## config.mk

```make
export PLATFORM = asap7
export DESIGN_NAME = fifo_param
export DESIGN_NICKNAME = d
export VERILOG_FILES = /design/src/rtl/fifo_param.sv
export SDC_FILE = /design/constraint.sdc
export NUM_CORES = 1
export LEC_CHECK = 0
export BUFFER_PORTS_ARGS = -buffer_cell BUFx2_ASAP7_75t_R
export CAP_MARGIN = 20
export CORE_MARGIN = 1
export CORE_UTILIZATION = 35
export CORNER = BC
export CTS_CLUSTER_SIZE = 30
export DETAILED_ROUTE_END_ITERATION = 12
export GPL_ROUTABILITY_DRIVEN = 1
export SYNTH_ARGS = -nofsm -noshare
export SYNTH_HDL_FRONTEND = slang
export SYNTH_SLANG_ARGS = --single-unit
```

## constraint.sdc

```tcl
# times in ps, capacitances in fF
create_clock -name clk -period 233 [get_ports clk]
set_clock_uncertainty 10 [all_clocks]
set_input_delay 23.3 -clock clk [delete_from_list [all_inputs] [get_ports clk]]
set_output_delay 23.3 -clock clk [all_outputs]
set_load 5 [all_outputs]
```

## src/rtl/fifo_param.sv

```systemverilog
// fifo_param: parametrised single-clock FIFO with level, almost-full/empty
// thresholds and sticky overflow/underflow flags.
// Optional feature macro: FIFO_PARAM_FWFT_EN (first-word fall-through on dout).
// Without the macro, dout is a registered read port with one cycle of latency.
module fifo_param #(
    parameter int DATA_W    = 16,
    parameter int ADDR_W    = 3,
    parameter int AFULL_TH  = 6,
    parameter int AEMPTY_TH = 2
) (
    input  logic              clk,
    input  logic              reset,
    input  logic [DATA_W-1:0] din,
    input  logic              write,
    input  logic              read,
    input  logic              clear_err,
    output logic [DATA_W-1:0] dout,
    output logic              empty,
    output logic              full,
    output logic              almost_empty,
    output logic              almost_full,
    output logic [ADDR_W:0]   level,
    output logic              overflow,
    output logic              underflow
);

    localparam int              DEPTH     = 1 << ADDR_W;
    localparam logic [ADDR_W:0] DEPTH_LV  = (ADDR_W+1)'(DEPTH);
    localparam logic [ADDR_W:0] AFULL_LV  = (ADDR_W+1)'(AFULL_TH);
    localparam logic [ADDR_W:0] AEMPTY_LV = (ADDR_W+1)'(AEMPTY_TH);
    localparam logic [ADDR_W:0] LV_ONE    = (ADDR_W+1)'(1);
    localparam logic [ADDR_W-1:0] PTR_ONE = ADDR_W'(1);

    logic [DATA_W-1:0] mem [DEPTH];

    logic [ADDR_W-1:0] head_q, head_d;
    logic [ADDR_W-1:0] tail_q, tail_d;
    logic [ADDR_W:0]   level_q, level_d;
    logic              empty_q, empty_d;
    logic              full_q, full_d;
    logic              aempty_q, aempty_d;
    logic              afull_q, afull_d;
    logic              ovf_q, ovf_d;
    logic              unf_q, unf_d;

    logic              rd_ok;
    logic              wr_ok;

    // A full FIFO still takes a write when a read frees a slot in the same cycle.
    assign rd_ok = read && !empty_q;
    assign wr_ok = write && (!full_q || rd_ok);

    // Next-state pointers, level, and flags derived from the next level.
    always_comb begin
        head_d   = head_q;
        tail_d   = tail_q;
        level_d  = level_q;
        if (wr_ok) begin
            head_d = head_q + PTR_ONE;
        end
        if (rd_ok) begin
            tail_d = tail_q + PTR_ONE;
        end
        if (wr_ok && !rd_ok) begin
            level_d = level_q + LV_ONE;
        end else if (rd_ok && !wr_ok) begin
            level_d = level_q - LV_ONE;
        end
        empty_d  = (level_d == '0);
        full_d   = (level_d == DEPTH_LV);
        aempty_d = (level_d <= AEMPTY_LV);
        afull_d  = (level_d >= AFULL_LV);
        // A new error in the same cycle as clear_err keeps the flag set.
        if (write && !wr_ok) begin
            ovf_d = 1'b1;
        end else if (clear_err) begin
            ovf_d = 1'b0;
        end else begin
            ovf_d = ovf_q;
        end
        if (read && !rd_ok) begin
            unf_d = 1'b1;
        end else if (clear_err) begin
            unf_d = 1'b0;
        end else begin
            unf_d = unf_q;
        end
    end

    // Control and status registers with synchronous reset.
    always_ff @(posedge clk) begin
        if (reset) begin
            head_q   <= '0;
            tail_q   <= '0;
            level_q  <= '0;
            empty_q  <= 1'b1;
            full_q   <= 1'b0;
            aempty_q <= 1'b1;
            afull_q  <= 1'b0;
            ovf_q    <= 1'b0;
            unf_q    <= 1'b0;
        end else begin
            head_q   <= head_d;
            tail_q   <= tail_d;
            level_q  <= level_d;
            empty_q  <= empty_d;
            full_q   <= full_d;
            aempty_q <= aempty_d;
            afull_q  <= afull_d;
            ovf_q    <= ovf_d;
            unf_q    <= unf_d;
        end
    end

    // Storage array; contents survive reset, writes during reset are dropped.
    always_ff @(posedge clk) begin
        if (!reset && wr_ok) begin
            mem[head_q] <= din;
        end
    end

`ifdef FIFO_PARAM_FWFT_EN
    // Head-of-queue word is presented directly; meaningless while empty.
    assign dout = mem[tail_q];
`else
    logic [DATA_W-1:0] dout_q, dout_d;

    // Read port captures the head word on an accepted read, else holds.
    always_comb begin
        dout_d = dout_q;
        if (rd_ok) begin
            dout_d = mem[tail_q];
        end
    end

    // Registered read data.
    always_ff @(posedge clk) begin
        if (reset) begin
            dout_q <= '0;
        end else begin
            dout_q <= dout_d;
        end
    end

    assign dout = dout_q;
`endif

    assign empty        = empty_q;
    assign full         = full_q;
    assign almost_empty = aempty_q;
    assign almost_full  = afull_q;
    assign level        = level_q;
    assign overflow     = ovf_q;
    assign underflow    = unf_q;

endmodule
```

==> Yosys cells after proc, flatten, opt, wreduce, memory -nomap -nowiden <==
Memory sizes are Yosys's and may differ from the RTL's. A register that Yosys moved wholly into a read port is not among the register bits.
Cells that the tools add are included.
{ "word_totals": {"reg_bits": 16, "mem_bits_rw": 128, "in_bits": 21, "output_inout_bits": 26, "elab_cells": 40, "mem_count": 1} }
{ "op_classes": {"n_addsub": 4, "order_cmp": 2, "eq_ne": 1, "muxes": 7, "n_reduce_logical": 16} }
{ "mem_list": {"columns": ["name", "depth", "word_bits", "read_ports", "rd_ports_with_merged_regs", "wr", "line", "source"], "rows": [
  ["mem", 8, 16, 1, 1, 1, "34", "logic [DATA_W-1:0] mem [DEPTH];"]
]} }
{ "op_table": {"columns": ["op", "n"], "rows": [
  ["$mux 4", 2],
  ["$logic_and 1x1->1", 7],
  ["$add 3x1->3 const B", 2],
  ["$logic_not 1->1", 5],
  ["$mux 1", 5],
  ["$add 4x1->4 const B", 1],
  ["$eq 4x4->1 const B", 1],
  ["$ge 4x3->1 const B", 1],
  ["$le 4x2->1 const B", 1],
  ["$logic_not 4->1", 1],
  ["$reduce_bool 2->1", 2],
  ["$sub 4x1->4 const B", 1],
  ["$logic_or 1x1->1", 1]
]} }

==> Depth between registers and ports, before layout <==
Gate-level depths: netlist of the first run.
{ "depth": {"depth_word": 9, "ltp_mapped": 8, "depth_no_buf": 5} }

==> Least setup slack after synthesis of the first run <==
No wires, ideal clock.
{ "synth_path": {"kind": "flip-flop to flip-flop", "startpoint": "reg empty_q (netlist: empty)", "endpoint": "mem mem[6][11]", "setup_ps": 15.1, "arrival_ps": 171.2, "path_slack_ps": 36.7, "path_stages_with_launch": 8, "synth_period_minus_slack_ps": 196.3, "cell_sequence": "DFFHQNx1 > AO21x2 > NAND2x1 > OR5x1 > BUFx3 > BUFx3 > NAND2x1 > OA21x2"} }
{ "synth_between": {"elab_chain_cells": 7} }
{ "synth_rtl": {"columns": ["element", "line", "source"], "rows": [
  ["start: declaration", "39", "logic empty_q, empty_d;"],
  ["start signal: assignment", "106", "empty_q <= empty_d;"],
  ["$logic_not 1->1", "50", "assign rd_ok = read && !empty_q;"],
  ["$logic_and 1x1->1", "50", null],
  ["$logic_or 1x1->1", "51", "assign wr_ok = write && (!full_q || rd_ok);"],
  ["$logic_and 1x1->1", "51", null],
  ["$logic_and 1x1->1", "117", "if (!reset && wr_ok) begin"],
  ["$mux 1", "117", null],
  ["$mux 1 (not written as such)", "118", "mem[head_q] <= din;"],
  ["end: declaration", "34", null]
]} }
No other way between the ends.

==> Final worst setup path of the first run <==
{ "layout_path": {"startpoint": "reg empty_q (netlist: empty)", "endpoint": "mem mem[7][2]"} }
Same word-level chain as after synthesis.

==> results of run 1 <==
[kinds of logic after synthesis]
family                 Yosys count  synth area share (%)
XOR/XNOR                         6                 0.911
buffers and inverters          154                  9.22
AO/OA/AOI/OAI                  227                  22.3
AND/OR/NAND/NOR                269                  23.4
flip-flops                     160                  44.2
[state kept, by name (all words and copies together), names as in the netlist]
name / cells
underflow: 1
level: 4
almost_full: 1
empty: 1
almost_empty: 1
mem: 128
tail_q: 3
overflow: 1
full: 1
dout: 16
head_q: 3
[cell type report]
type                       instances  area, um^2
fill                            1495         178
multi-input combinational        502        49.3
sequential                       160        46.7
timing repair buffer             143        11.1
inverter                          99        4.36
clock buffer                      18        3.81
tap                              128        3.73
clock inverter                    14        2.26
[worst max path at each step]
| stage | from | depth (start not counted) | end | slack [ps] |
|---|---|---|---|---|
| after global placement | reset | 6 | mem[0][11] | 30 |
| after detailed placement | tail_q[1] | 4 | dout[14] | 28 |
| final | empty | 7 | mem[7][2] | 10 |
| after floorplan | empty | 7 | mem[6][11] | 37 |
| after global routing | empty | 6 | mem[2][9] | 11 |
| after CTS | empty | 6 | mem[2][5] | 20 |
[Yosys cell counts (all sizes together), types with 2 or more instances]
library cell / number / share of area (%)
OA21: 33 / 3.2
NOR2: 120 / 9.9
AO21: 105 / 8.9
INV: 99 / 4.1
AND3: 11 / 1.6
XNOR2: 5 / 0.76
DFFHQN: 160 / 44
AND4: 4 / 0.40
OR5: 2 / 0.22
OR4: 16 / 1.5
OR3: 3 / 0.25
AO22: 18 / 2.2
OAI21: 4 / 0.44
OA211: 64 / 7.1
AND2: 12 / 0.99
BUF: 55 / 5.1
NAND2: 98 / 8.1
[worst max-delay path, stage by stage, from the launching register on]
cell                  delay (ps)
DFFHQNx1_ASAP7_75t_R          47
AO21x2_ASAP7_75t_R            21
NAND2x1_ASAP7_75t_R           15
OR5x1_ASAP7_75t_R             40
BUFx6f_ASAP7_75t_R            20
NAND2x1_ASAP7_75t_R           16
OA21x2_ASAP7_75t_R            17
BUFx2_ASAP7_75t_R             13
[metal layers]
layer | GRT usage [%] | part of all wire (%) | routed length (um)
M7 | 0 | 0 | 0
M6 | 0 | 0 | 0
M5 | 1.57 | 1.8 | 36
M4 | 1.73 | 5.0 | 103
M3 | 13.3 | 47 | 958
M2 | 16.7 | 47 | 958
[power by group through the flow]
stage	registers [mW]	logic [mW]	clock network [mW]
3_3_place_gp	1.61	0.722	0
5_1_grt	1.59	0.821	1.06
3_5_place_dp	1.61	0.725	0
6_report	1.58	0.781	1.02
2_1_floorplan	1.58	0.661	0
4_1_cts	1.58	0.783	1.02
==> flow_summary.json, run 1 <==
{
  "clock_power_share_pct": 30.1,
  "initial_drc_count": 135,
  "startpoint_types": "register",
  "totalPowerFinal_mw": 3.37,
  "drc": 0,
  "grt_first_pass_wirelength_mm": 3.18,
  "setup_tns_ps": 0,
  "cts_htree_levels": 4,
  "fin_hold_ws_ps": 6.52,
  "setup_viol": 0,
  "tritoncts.num_buffers": 17,
  "syn-cell-area_um2": 106,
  "first_global_vias": 6294,
  "antenna_cells_inserted": 0,
  "max_capacitance_violation_count": 0,
  "hold_buffers": 77,
  "power.switching_mw": 1.01,
  "routed-via-count": 6976,
  "cts_root_buffer": "BUFx4_ASAP7_75t_R",
  "initial_core_util_pct": 35.3,
  "ant_nets": 0,
  "area_delta_synth_final_pct": 14.7,
  "final_net_count": 944,
  "power.density_nw_per_um2": 27800,
  "drv_slew": 0,
  "leakage_nw": 78.5,
  "postSynth.topFlopCell": "DFFHQNx1_ASAP7_75t_R",
  "synth-seq-area-share_pct": 44.2,
  "yosys.cell_types.count": 32,
  "ys_warn_count": 1,
  "dp_slack_ps": 28.1,
  "rsz0062_at_grt": "false",
  "layout_worst_path_cycle_share_pct": 95.5,
  "post_dr_vias_cell": 6.56,
  "min_to": "mem[0][2]",
  "finalWorstPathRequiredPeriod_ps": 223,
  "synth_fp_nets": 837,
  "wire_per_inst_um": 1.93,
  "synth.ff_latch_count": 160,
  "layout_commonest_cell": "DFFHQNx1_ASAP7_75t_R",
  "worstHoldStart": "din[2]",
  "clock_tree.buffer_depth": 2,
  "ir_drop_mv": 6.45,
  "count_of_input_and_output_buffers": 46,
  "fin_cells": 1064,
  "worst_r2r_endpoint": "mem[7][2]",
  "area_of_all_placed_cells_without_fillers_um2": 121,
  "reg2regPathDepth": 7,
  "worstSetupEndpointType": "register",
  "cts_setup_buffers": 0,
  "detail_route.first_pass.iterations": 2,
  "die_x_extent_um": 19.4,
  "ios": 47,
  "share_of_total_power_consumed_by_net_switching_pct": 29.9,
  "globalplace.congestion": 0.531,
  "dpl_cell_area_um2": 109,
  "run_status": "complete, no violations",
  "max_clock_freq_mhz": 4490,
  "cts_repair_resize_count": 0,
  "fp.coreArea_um2": 300,
  "cp_max_fo": 24,
  "dp_hpwl_mm": 1.28,
  "cp.arrival_ps": 268,
  "std_cell_rows": 64,
  "grt_start_max_net_pins": 33,
  "hold_path.class": "primary input to register",
  "sequential_group_share_of_total_power_pct": 46.7,
  "synth_async_sr_flop_share_pct": 0,
  "rr_startpoint": "empty",
  "final_critical_path_setup_slack_ps": 10.5,
  "final-hold-violation-count": 0,
  "cp.required_ps": 279,
  "worst-setup-path-type": "register to register",
  "floorplan.die.height_um": 19.4,
  "layout.core_utilization_pct": 40.5,
  "grt_use_total_pct": 6.83,
  "synth.avg_cell_area_um2": 0.129,
  "mostFrequentLayoutCells": "DFFHQNx1_ASAP7_75t_R, BUFx2_ASAP7_75t_R, NOR2x1_ASAP7_75t_R",
  "whs_path_depth": 5,
  "worst_setup_hold_path_clk_slew_ps": 17,
  "cts.sinks": 160,
  "worst_skew_pair.late_latency_ps": 65,
  "relSlewSlack_pct": 72.8,
  "clock_tree_from_tritoncts": "built",
  "placed_cells": 955,
  "cellInternalPower_mw": 2.36,
  "combinationalPowerShare_pct": 23.2,
  "netlist_instances": 816,
  "worst_slew_pin_slew_ps": 86.9,
  "routed_wl_mm": 2.06,
  "die_area_um2": 375,
  "grt-ovfl-total": 0,
  "r2r_setup_slack_ps": 10,
  "drive_above_1_share_pct": 33.4
}
Note: power is estimated with default switching activity, not from simulation.
==> run 2, diff against run 1 <==
--- a/config.mk
+++ b/config.mk
@@ -7,12 +7,15 @@
 export LEC_CHECK = 0
 export BUFFER_PORTS_ARGS = -buffer_cell BUFx2_ASAP7_75t_R
 export CAP_MARGIN = 20
+export CELL_PAD_IN_SITES_DETAIL_PLACEMENT = 0
+export CELL_PAD_IN_SITES_GLOBAL_PLACEMENT = 1
 export CORE_MARGIN = 1
 export CORE_UTILIZATION = 35
 export CORNER = BC
 export CTS_CLUSTER_SIZE = 30
 export DETAILED_ROUTE_END_ITERATION = 12
 export GPL_ROUTABILITY_DRIVEN = 1
+export PLACE_DENSITY_LB_ADDON = 0.1
 export SYNTH_ARGS = -nofsm -noshare
 export SYNTH_HDL_FRONTEND = slang
 export SYNTH_SLANG_ARGS = --single-unit
==> run 2 against run 1 <==
Against the previous run: highest routed layer unchanged; total power up 3.9%; maximum frequency up 2.1%; wire length up 7.5%; utilization down 0.12 points; largest cell class unchanged; global-route usage up 0.56 points.
==> flow_summary.json, run 2 (same netlist as run 1, synthesis figures left out) <==
{
  "run_status": "complete, no violations",
  "cp.required_ps": 280,
  "first_global_vias": 6319,
  "cp.arrival_ps": 265,
  "r2r_setup_slack_ps": 15,
  "mostFrequentLayoutCells": "DFFHQNx1_ASAP7_75t_R, BUFx2_ASAP7_75t_R, NOR2x1_ASAP7_75t_R",
  "final-hold-violation-count": 0,
  "count_of_input_and_output_buffers": 46,
  "max_flop_register": "mem",
  "detail_route.first_pass.iterations": 4,
  "cts.sinks": 160,
  "critical_path.endpoint": "mem[3][15]",
  "worst_setup_hold_path_clk_slew_ps": 14,
  "setup_viol": 0,
  "final_net_count": 931,
  "dpl_cell_area_um2": 109,
  "hold_path.class": "primary input to register",
  "largest_register_ffs": 128,
  "cts_repair_resize_count": 0,
  "layout.core_utilization_pct": 40.3,
  "routed-via-count": 6946,
  "whs_path_depth": 6,
  "ios": 47,
  "reg2regPathDepth": 6,
  "tritoncts.num_buffers": 17,
  "max_clock_freq_mhz": 4590,
  "initial_drc_count": 102,
  "critical_path.startpoint": "head_q[0]",
  "drv_slew": 0,
  "drc": 0,
  "max_capacitance_violation_count": 0,
  "finalWorstPathRequiredPeriod_ps": 218,
  "relSlewSlack_pct": 72.9,
  "grt-ovfl-total": 0,
  "drive_above_1_share_pct": 32.5,
  "rsz0062_at_grt": "false",
  "worstSetupEndpointType": "register",
  "worst_skew_pair.late_latency_ps": 64,
  "area_of_all_placed_cells_without_fillers_um2": 121,
  "dp_hpwl_mm": 1.39,
  "cts_htree_levels": 4,
  "power.density_nw_per_um2": 29000,
  "initial_core_util_pct": 35.3,
  "worst_slew_pin_slew_ps": 86.8,
  "globalplace.congestion": 0.541,
  "layout_worst_path_cycle_share_pct": 93.5,
  "post_dr_vias_cell": 6.61,
  "floorplan.die.height_um": 19.4,
  "worst-setup-path-type": "register to register",
  "clock_tree.buffer_depth": 2,
  "grt_use_total_pct": 7.39,
  "ant_nets": 0,
  "layout_commonest_cell": "DFFHQNx1_ASAP7_75t_R",
  "rr_startpoint": "head_q[0]",
  "die_x_extent_um": 19.4,
  "grt_start_max_net_pins": 51,
  "fp.coreArea_um2": 300,
  "area_delta_synth_final_pct": 14.4,
  "worst_r2r_endpoint": "mem[3][15]",
  "clock_tree_from_tritoncts": "built",
  "std_cell_rows": 64,
  "cp_max_fo": 32,
  "cts_root_buffer": "BUFx4_ASAP7_75t_R",
  "die_area_um2": 375,
  "routed_wl_mm": 2.21,
  "fillCellCount": 1466,
  "leakage_nw": 79.0,
  "grt_first_pass_wirelength_mm": 3.39,
  "worstHoldStart": "clear_err",
  "setup_tns_ps": 0,
  "ir_drop_mv": 6.48,
  "startpoint_types": "register",
  "antenna_cells_inserted": 0,
  "wire_per_inst_um": 2.10
}
==> run 2: worst min-delay path by stage <==
stage / slack (ps) / endpoint
after floorplan: 17 / mem[0][10]
after global placement: 35 / mem[7][7]
after detailed placement: 35 / mem[7][4]
after CTS: 0.8 / underflow
after global routing: 1 / underflow
final: 3 / underflow
==> run 2: per-stage QoR <==
stage / hold slack, ps / setup WS [ps] / std cells / power, mW
detailed placement: 34.7 / 19.6 / 943 / 2.34
finish: 2.60 / 15.1 / 1051 / 3.51
floorplan: 16.9 / 36.7 / 816 / 2.24
global route: 1.31 / 11.5 / 1051 / 3.60
CTS: 0.787 / 18.4 / 1051 / 3.52
global placement: 35.0 / 22.0 / 943 / 2.34
==> run 2: layer usage <==
layer,up-vias,wire (um),track usage (%)
M1,2870,-,-
M6,0,0,0
M3,242,996,13.7
M7,-,0,0
M5,0,32,1.54
M2,3804,1080,19.1
M4,30,106,1.83
==> run 2: critical path: stages (launching register included) <==
cell	delay, ps
DFFHQNx1_ASAP7_75t_R	49
INVx1_ASAP7_75t_R	19
AND4x1_ASAP7_75t_R	34
AND3x4_ASAP7_75t_R	44
NOR2x1_ASAP7_75t_R	14
AO21x1_ASAP7_75t_R	17
BUFx2_ASAP7_75t_R	13
==> run 2: cell type report <==
cell class                      count  area [um^2]  area share, %
Clock inverter                     10         1.01          0.833
Multi-Input combinational cell    502         49.3           40.8
Tap cell                          128         3.73           3.09
Sequential cell                   160         46.7           38.6
Inverter                           99         4.36           3.61
Timing Repair Buffer              130         10.6           8.76
Clock buffer                       22         5.19           4.30
==> run 2: power by group <==
part           total [mW]  internal [mW]  switching [mW]
logic               0.802          0.455           0.346
clock network        1.13          0.671           0.460
registers            1.57           1.40           0.173
==> run 2: repair_timing <==
item / in CTS / in global routing
setup buffers: 0 / 0
endpoints found under the setup margin: 0 / 0
hold buffers: 76 / 0
hold endpoints to repair: 156 / 0
==> run 3, diff against run 2 <==
--- a/config.mk
+++ b/config.mk
@@ -5,6 +5,7 @@
 export SDC_FILE = /design/constraint.sdc
 export NUM_CORES = 1
 export LEC_CHECK = 0
+export ABC_AREA = 1
 export BUFFER_PORTS_ARGS = -buffer_cell BUFx2_ASAP7_75t_R
 export CAP_MARGIN = 20
 export CELL_PAD_IN_SITES_DETAIL_PLACEMENT = 0
@@ -16,6 +17,7 @@
 export DETAILED_ROUTE_END_ITERATION = 12
 export GPL_ROUTABILITY_DRIVEN = 1
 export PLACE_DENSITY_LB_ADDON = 0.1
+export SKIP_LAST_GASP = 1
 export SYNTH_ARGS = -nofsm -noshare
 export SYNTH_HDL_FRONTEND = slang
 export SYNTH_SLANG_ARGS = --single-unit
==> run 3 against run 2 <==
Against the previous run: area after synthesis up 10%; critical path type unchanged; setup slack better by 1.4 ps; final cell count up 15%; largest cell class unchanged; global-route usage up 0.30 points; via count up 11%; clock power about the same.
==> flow_summary.json, run 3 <==
{
  "clock_tree_from_tritoncts": "built",
  "synth_common_cells": "DFFHQNx1_ASAP7_75t_R, INVx1_ASAP7_75t_R, OAI21x1_ASAP7_75t_R, NOR2x1_ASAP7_75t_R, AO21x1_ASAP7_75t_R",
  "count_of_input_and_output_buffers": 46,
  "worst_setup_hold_path_clk_slew_ps": 13,
  "area_delta_synth_final_pct": 16.1,
  "cts_root_buffer": "BUFx4_ASAP7_75t_R",
  "synth-seq-area-share_pct": 40.1,
  "worst_path_most_repeated_cell": "NAND2x1_ASAP7_75t_R",
  "cp_top_family": "simple AND/OR/NAND/NOR gates",
  "worst_skew_pair.late_latency_ps": 64,
  "grt_start_max_net_pins": 32,
  "grt-ovfl-total": 0,
  "detail_route.first_pass.iterations": 4,
  "synth_largest_type_area_fraction_pct": 40.1,
  "synth.avg_cell_area_um2": 0.124,
  "worst_slew_pin_slew_ps": 105,
  "ys_warn_count": 1,
  "wl_m3_mm": 1.11,
  "postSynth.topFlopCell": "DFFHQNx1_ASAP7_75t_R",
  "antenna_cells_inserted": 0,
  "std_cell_rows": 67,
  "cts_setup_buffers": 0,
  "max_capacitance_violation_count": 0,
  "initial_core_util_pct": 35.4,
  "cts_htree_levels": 4,
  "cellInternalPower_mw": 2.65,
  "maxUsedRoutingLayer": "M5",
  "netlist_instances": 941,
  "r2r_setup_slack_ps": 17,
  "synth_xor_xnor_area_share_pct": 0.551,
  "setup_tns_ps": 0,
  "grt_use_total_pct": 7.69,
  "worstSetupEndpointType": "register",
  "layout_worst_path_cycle_share_pct": 92.9,
  "leakage_nw": 85.2,
  "layout.core_utilization_pct": 41.1,
  "min_to": "mem[2][2]",
  "wire_per_inst_um": 2.06,
  "synthSimpleGateAreaFrac_pct": 17.7,
  "tritoncts.num_buffers": 17,
  "globalplace.congestion": 0.545,
  "combinationalPowerShare_pct": 30.5,
  "totalPowerFinal_mw": 3.83,
  "synth_largest_area_cell": "DFFHQNx1_ASAP7_75t_R",
  "grt_first_pass_wirelength_mm": 3.89,
  "sequential_group_share_of_total_power_pct": 40.3,
  "final-hold-violation-count": 0,
  "syn-cell-area_um2": 116,
  "cp_max_fo": 24,
  "cts.sinks": 160,
  "synth.top_cells.by_area": "DFFHQNx1_ASAP7_75t_R, OAI21x1_ASAP7_75t_R, NOR2x1_ASAP7_75t_R, AO21x1_ASAP7_75t_R, AOI21x1_ASAP7_75t_R",
  "drv_slew": 0,
  "die_x_extent_um": 20.2,
  "final_net_count": 1088,
  "share_of_total_power_consumed_by_net_switching_pct": 30.7,
  "worst_r2r_endpoint": "mem[6][12]",
  "placed_cells": 1110,
  "yosys.cell_types.count": 25,
  "dp_hpwl_mm": 1.75,
  "whs_path_depth": 5,
  "dominant_combinational_cell_family_by_area_after_synthesis": "compound AO/OA/AOI/OAI gates",
  "rsz0062_at_grt": "false",
  "cp.required_ps": 278,
  "relSlewSlack_pct": 67.2,
  "layout_commonest_cell": "DFFHQNx1_ASAP7_75t_R",
  "rr_startpoint": "full",
  "drive_above_1_share_pct": 27.0,
  "worst-setup-path-type": "register to register",
  "ios": 47,
  "yosysMostFrequentCell": "DFFHQNx1_ASAP7_75t_R",
  "fillCellCount": 1773,
  "ant_nets": 0,
  "drc": 0,
  "crit_path_cell_trace": "INVx2 > AO21x1 > NOR2x2 > NAND2x1 > BUFx6f > NAND2x1 > OA21x2 > BUFx2",
  "clock_power_share_pct": 29.2,
  "setup_viol": 0,
  "routed-via-count": 7723,
  "synth_compound_area_share_pct": 31.9,
  "hold_path.class": "primary input to register",
  "fin_cells": 1213,
  "ff_latch_area_um2": 46.7,
  "wl_m2_mm": 1.27,
  "finalWorstPathRequiredPeriod_ps": 216,
  "run_status": "complete, no violations",
  "wl_m4_um": 93,
  "initial_drc_count": 139,
  "power.switching_mw": 1.18,
  "max_clock_freq_mhz": 4620,
  "multi_input_area_um2": 58.5,
  "mostFrequentLayoutCells": "DFFHQNx1_ASAP7_75t_R, INVx1_ASAP7_75t_R, OAI21x1_ASAP7_75t_R",
  "cp.arrival_ps": 261,
  "clock_tree.buffer_depth": 2,
  "max_flop_register": "mem",
  "post_dr_vias_cell": 6.37,
  "routed_wl_mm": 2.50,
  "synth.ff_latch_count": 160,
  "startpoint_types": "register",
  "worst_path_largest_cell_delay_ps": 49,
  "slowest_stage": "DFFHQNx1_ASAP7_75t_R",
  "power.density_nw_per_um2": 28400,
  "first_global_vias": 7108,
  "total_buffers_and_inverters_traversed_by_the_critical_path": 3,
  "floorplan.die.height_um": 20.2,
  "die_area_um2": 410,
  "largest_register_ffs": 128,
  "reg2regPathDepth": 8,
  "yosys.area_share.adder_pct": 0,
  "worstHoldStart": "din[2]",
  "ir_drop_mv": 6.44,
  "synth_fp_nets": 962,
  "synth_async_sr_flop_share_pct": 0,
  "fp.coreArea_um2": 329
}
## run 3: changes by cell type after synthesis, moves of 11 or more
cell and delta:
NAND2x1_ASAP7_75t_R -22, OA211x2_ASAP7_75t_R -63, AOI21x1_ASAP7_75t_R +57, OR4x1_ASAP7_75t_R -16, NOR2x1_ASAP7_75t_R -11, OAI21x1_ASAP7_75t_R +132
OA21x2_ASAP7_75t_R +20, AO22x1_ASAP7_75t_R -18, AO21x2_ASAP7_75t_R -13, INVx1_ASAP7_75t_R +46
## run 3: logic make-up after synthesis
logic type | after synthesis
simple gates | 224
compound gates | 349
flops | 160
buf+inv | 204
xor+xnor | 4
## run 3: area by class of cell
type,instances,share of cell area (%)
multi-input combinational,577,43.3
tap,134,2.89
inverter,148,4.84
clock inverter,4,0.237
timing repair buffer,163,9.97
clock buffer,27,4.26
sequential,160,34.5
## run 3: repair_timing
action                                  CTS  global route
hold endpoints to repair                123             0
resized for setup                         0             1
endpoints found under the setup margin    0             1
hold buffers                             72             0
## run 3: worst register-to-register path: stages (launching register included)
cell	delay, ps
DFFHQNx1_ASAP7_75t_R	49
INVx2_ASAP7_75t_R	13
AO21x1_ASAP7_75t_R	24
NOR2x2_ASAP7_75t_R	21
NAND2x1_ASAP7_75t_R	16
BUFx6f_ASAP7_75t_R	21
NAND2x1_ASAP7_75t_R	26
OA21x2_ASAP7_75t_R	17
BUFx2_ASAP7_75t_R	12
## run 3: routing by layer
layer / global-route usage [%] / vias up
M7: 0 / -
M6: 0 / 0
M5: 1.64 / 0
M4: 1.70 / 32
M3: 13.9 / 177
M2: 20.3 / 4275
M1: - / 3239
## run 3: worst max-delay path by stage
stage,slack (ps),start,to,cells past startpoint
2_1_floorplan,35,empty,mem[6][10],7
3_3_place_gp,19,empty,almost_empty,7
3_5_place_dp,17,empty,almost_full,8
4_1_cts,9,empty,almost_empty,8
5_1_grt,6,full,mem[6][12],8
6_report,17,full,mem[6][12],8
## run 3: metrics by stage
step | setup WS, ps | hold WS (ps) | area [um^2]
final | 16.5 | 3.78 | 135
after global routing | 5.63 | 0.204 | 135
after CTS | 8.84 | 0.193 | 135
after detailed placement | 17.3 | 31.6 | 124
after global placement | 18.6 | 31.6 | 124
after floorplan | 35.4 | 18.9 | 116
## run 3: power by group through the flow
stage | Combinational, mW | Sequential, mW | Clock (mW)
3_3_place_gp | 1.14 | 1.58 | 0
6_report | 1.17 | 1.55 | 1.12
2_1_floorplan | 1.01 | 1.57 | 0
3_5_place_dp | 1.14 | 1.58 | 0
5_1_grt | 1.23 | 1.56 | 1.16
4_1_cts | 1.18 | 1.55 | 1.14
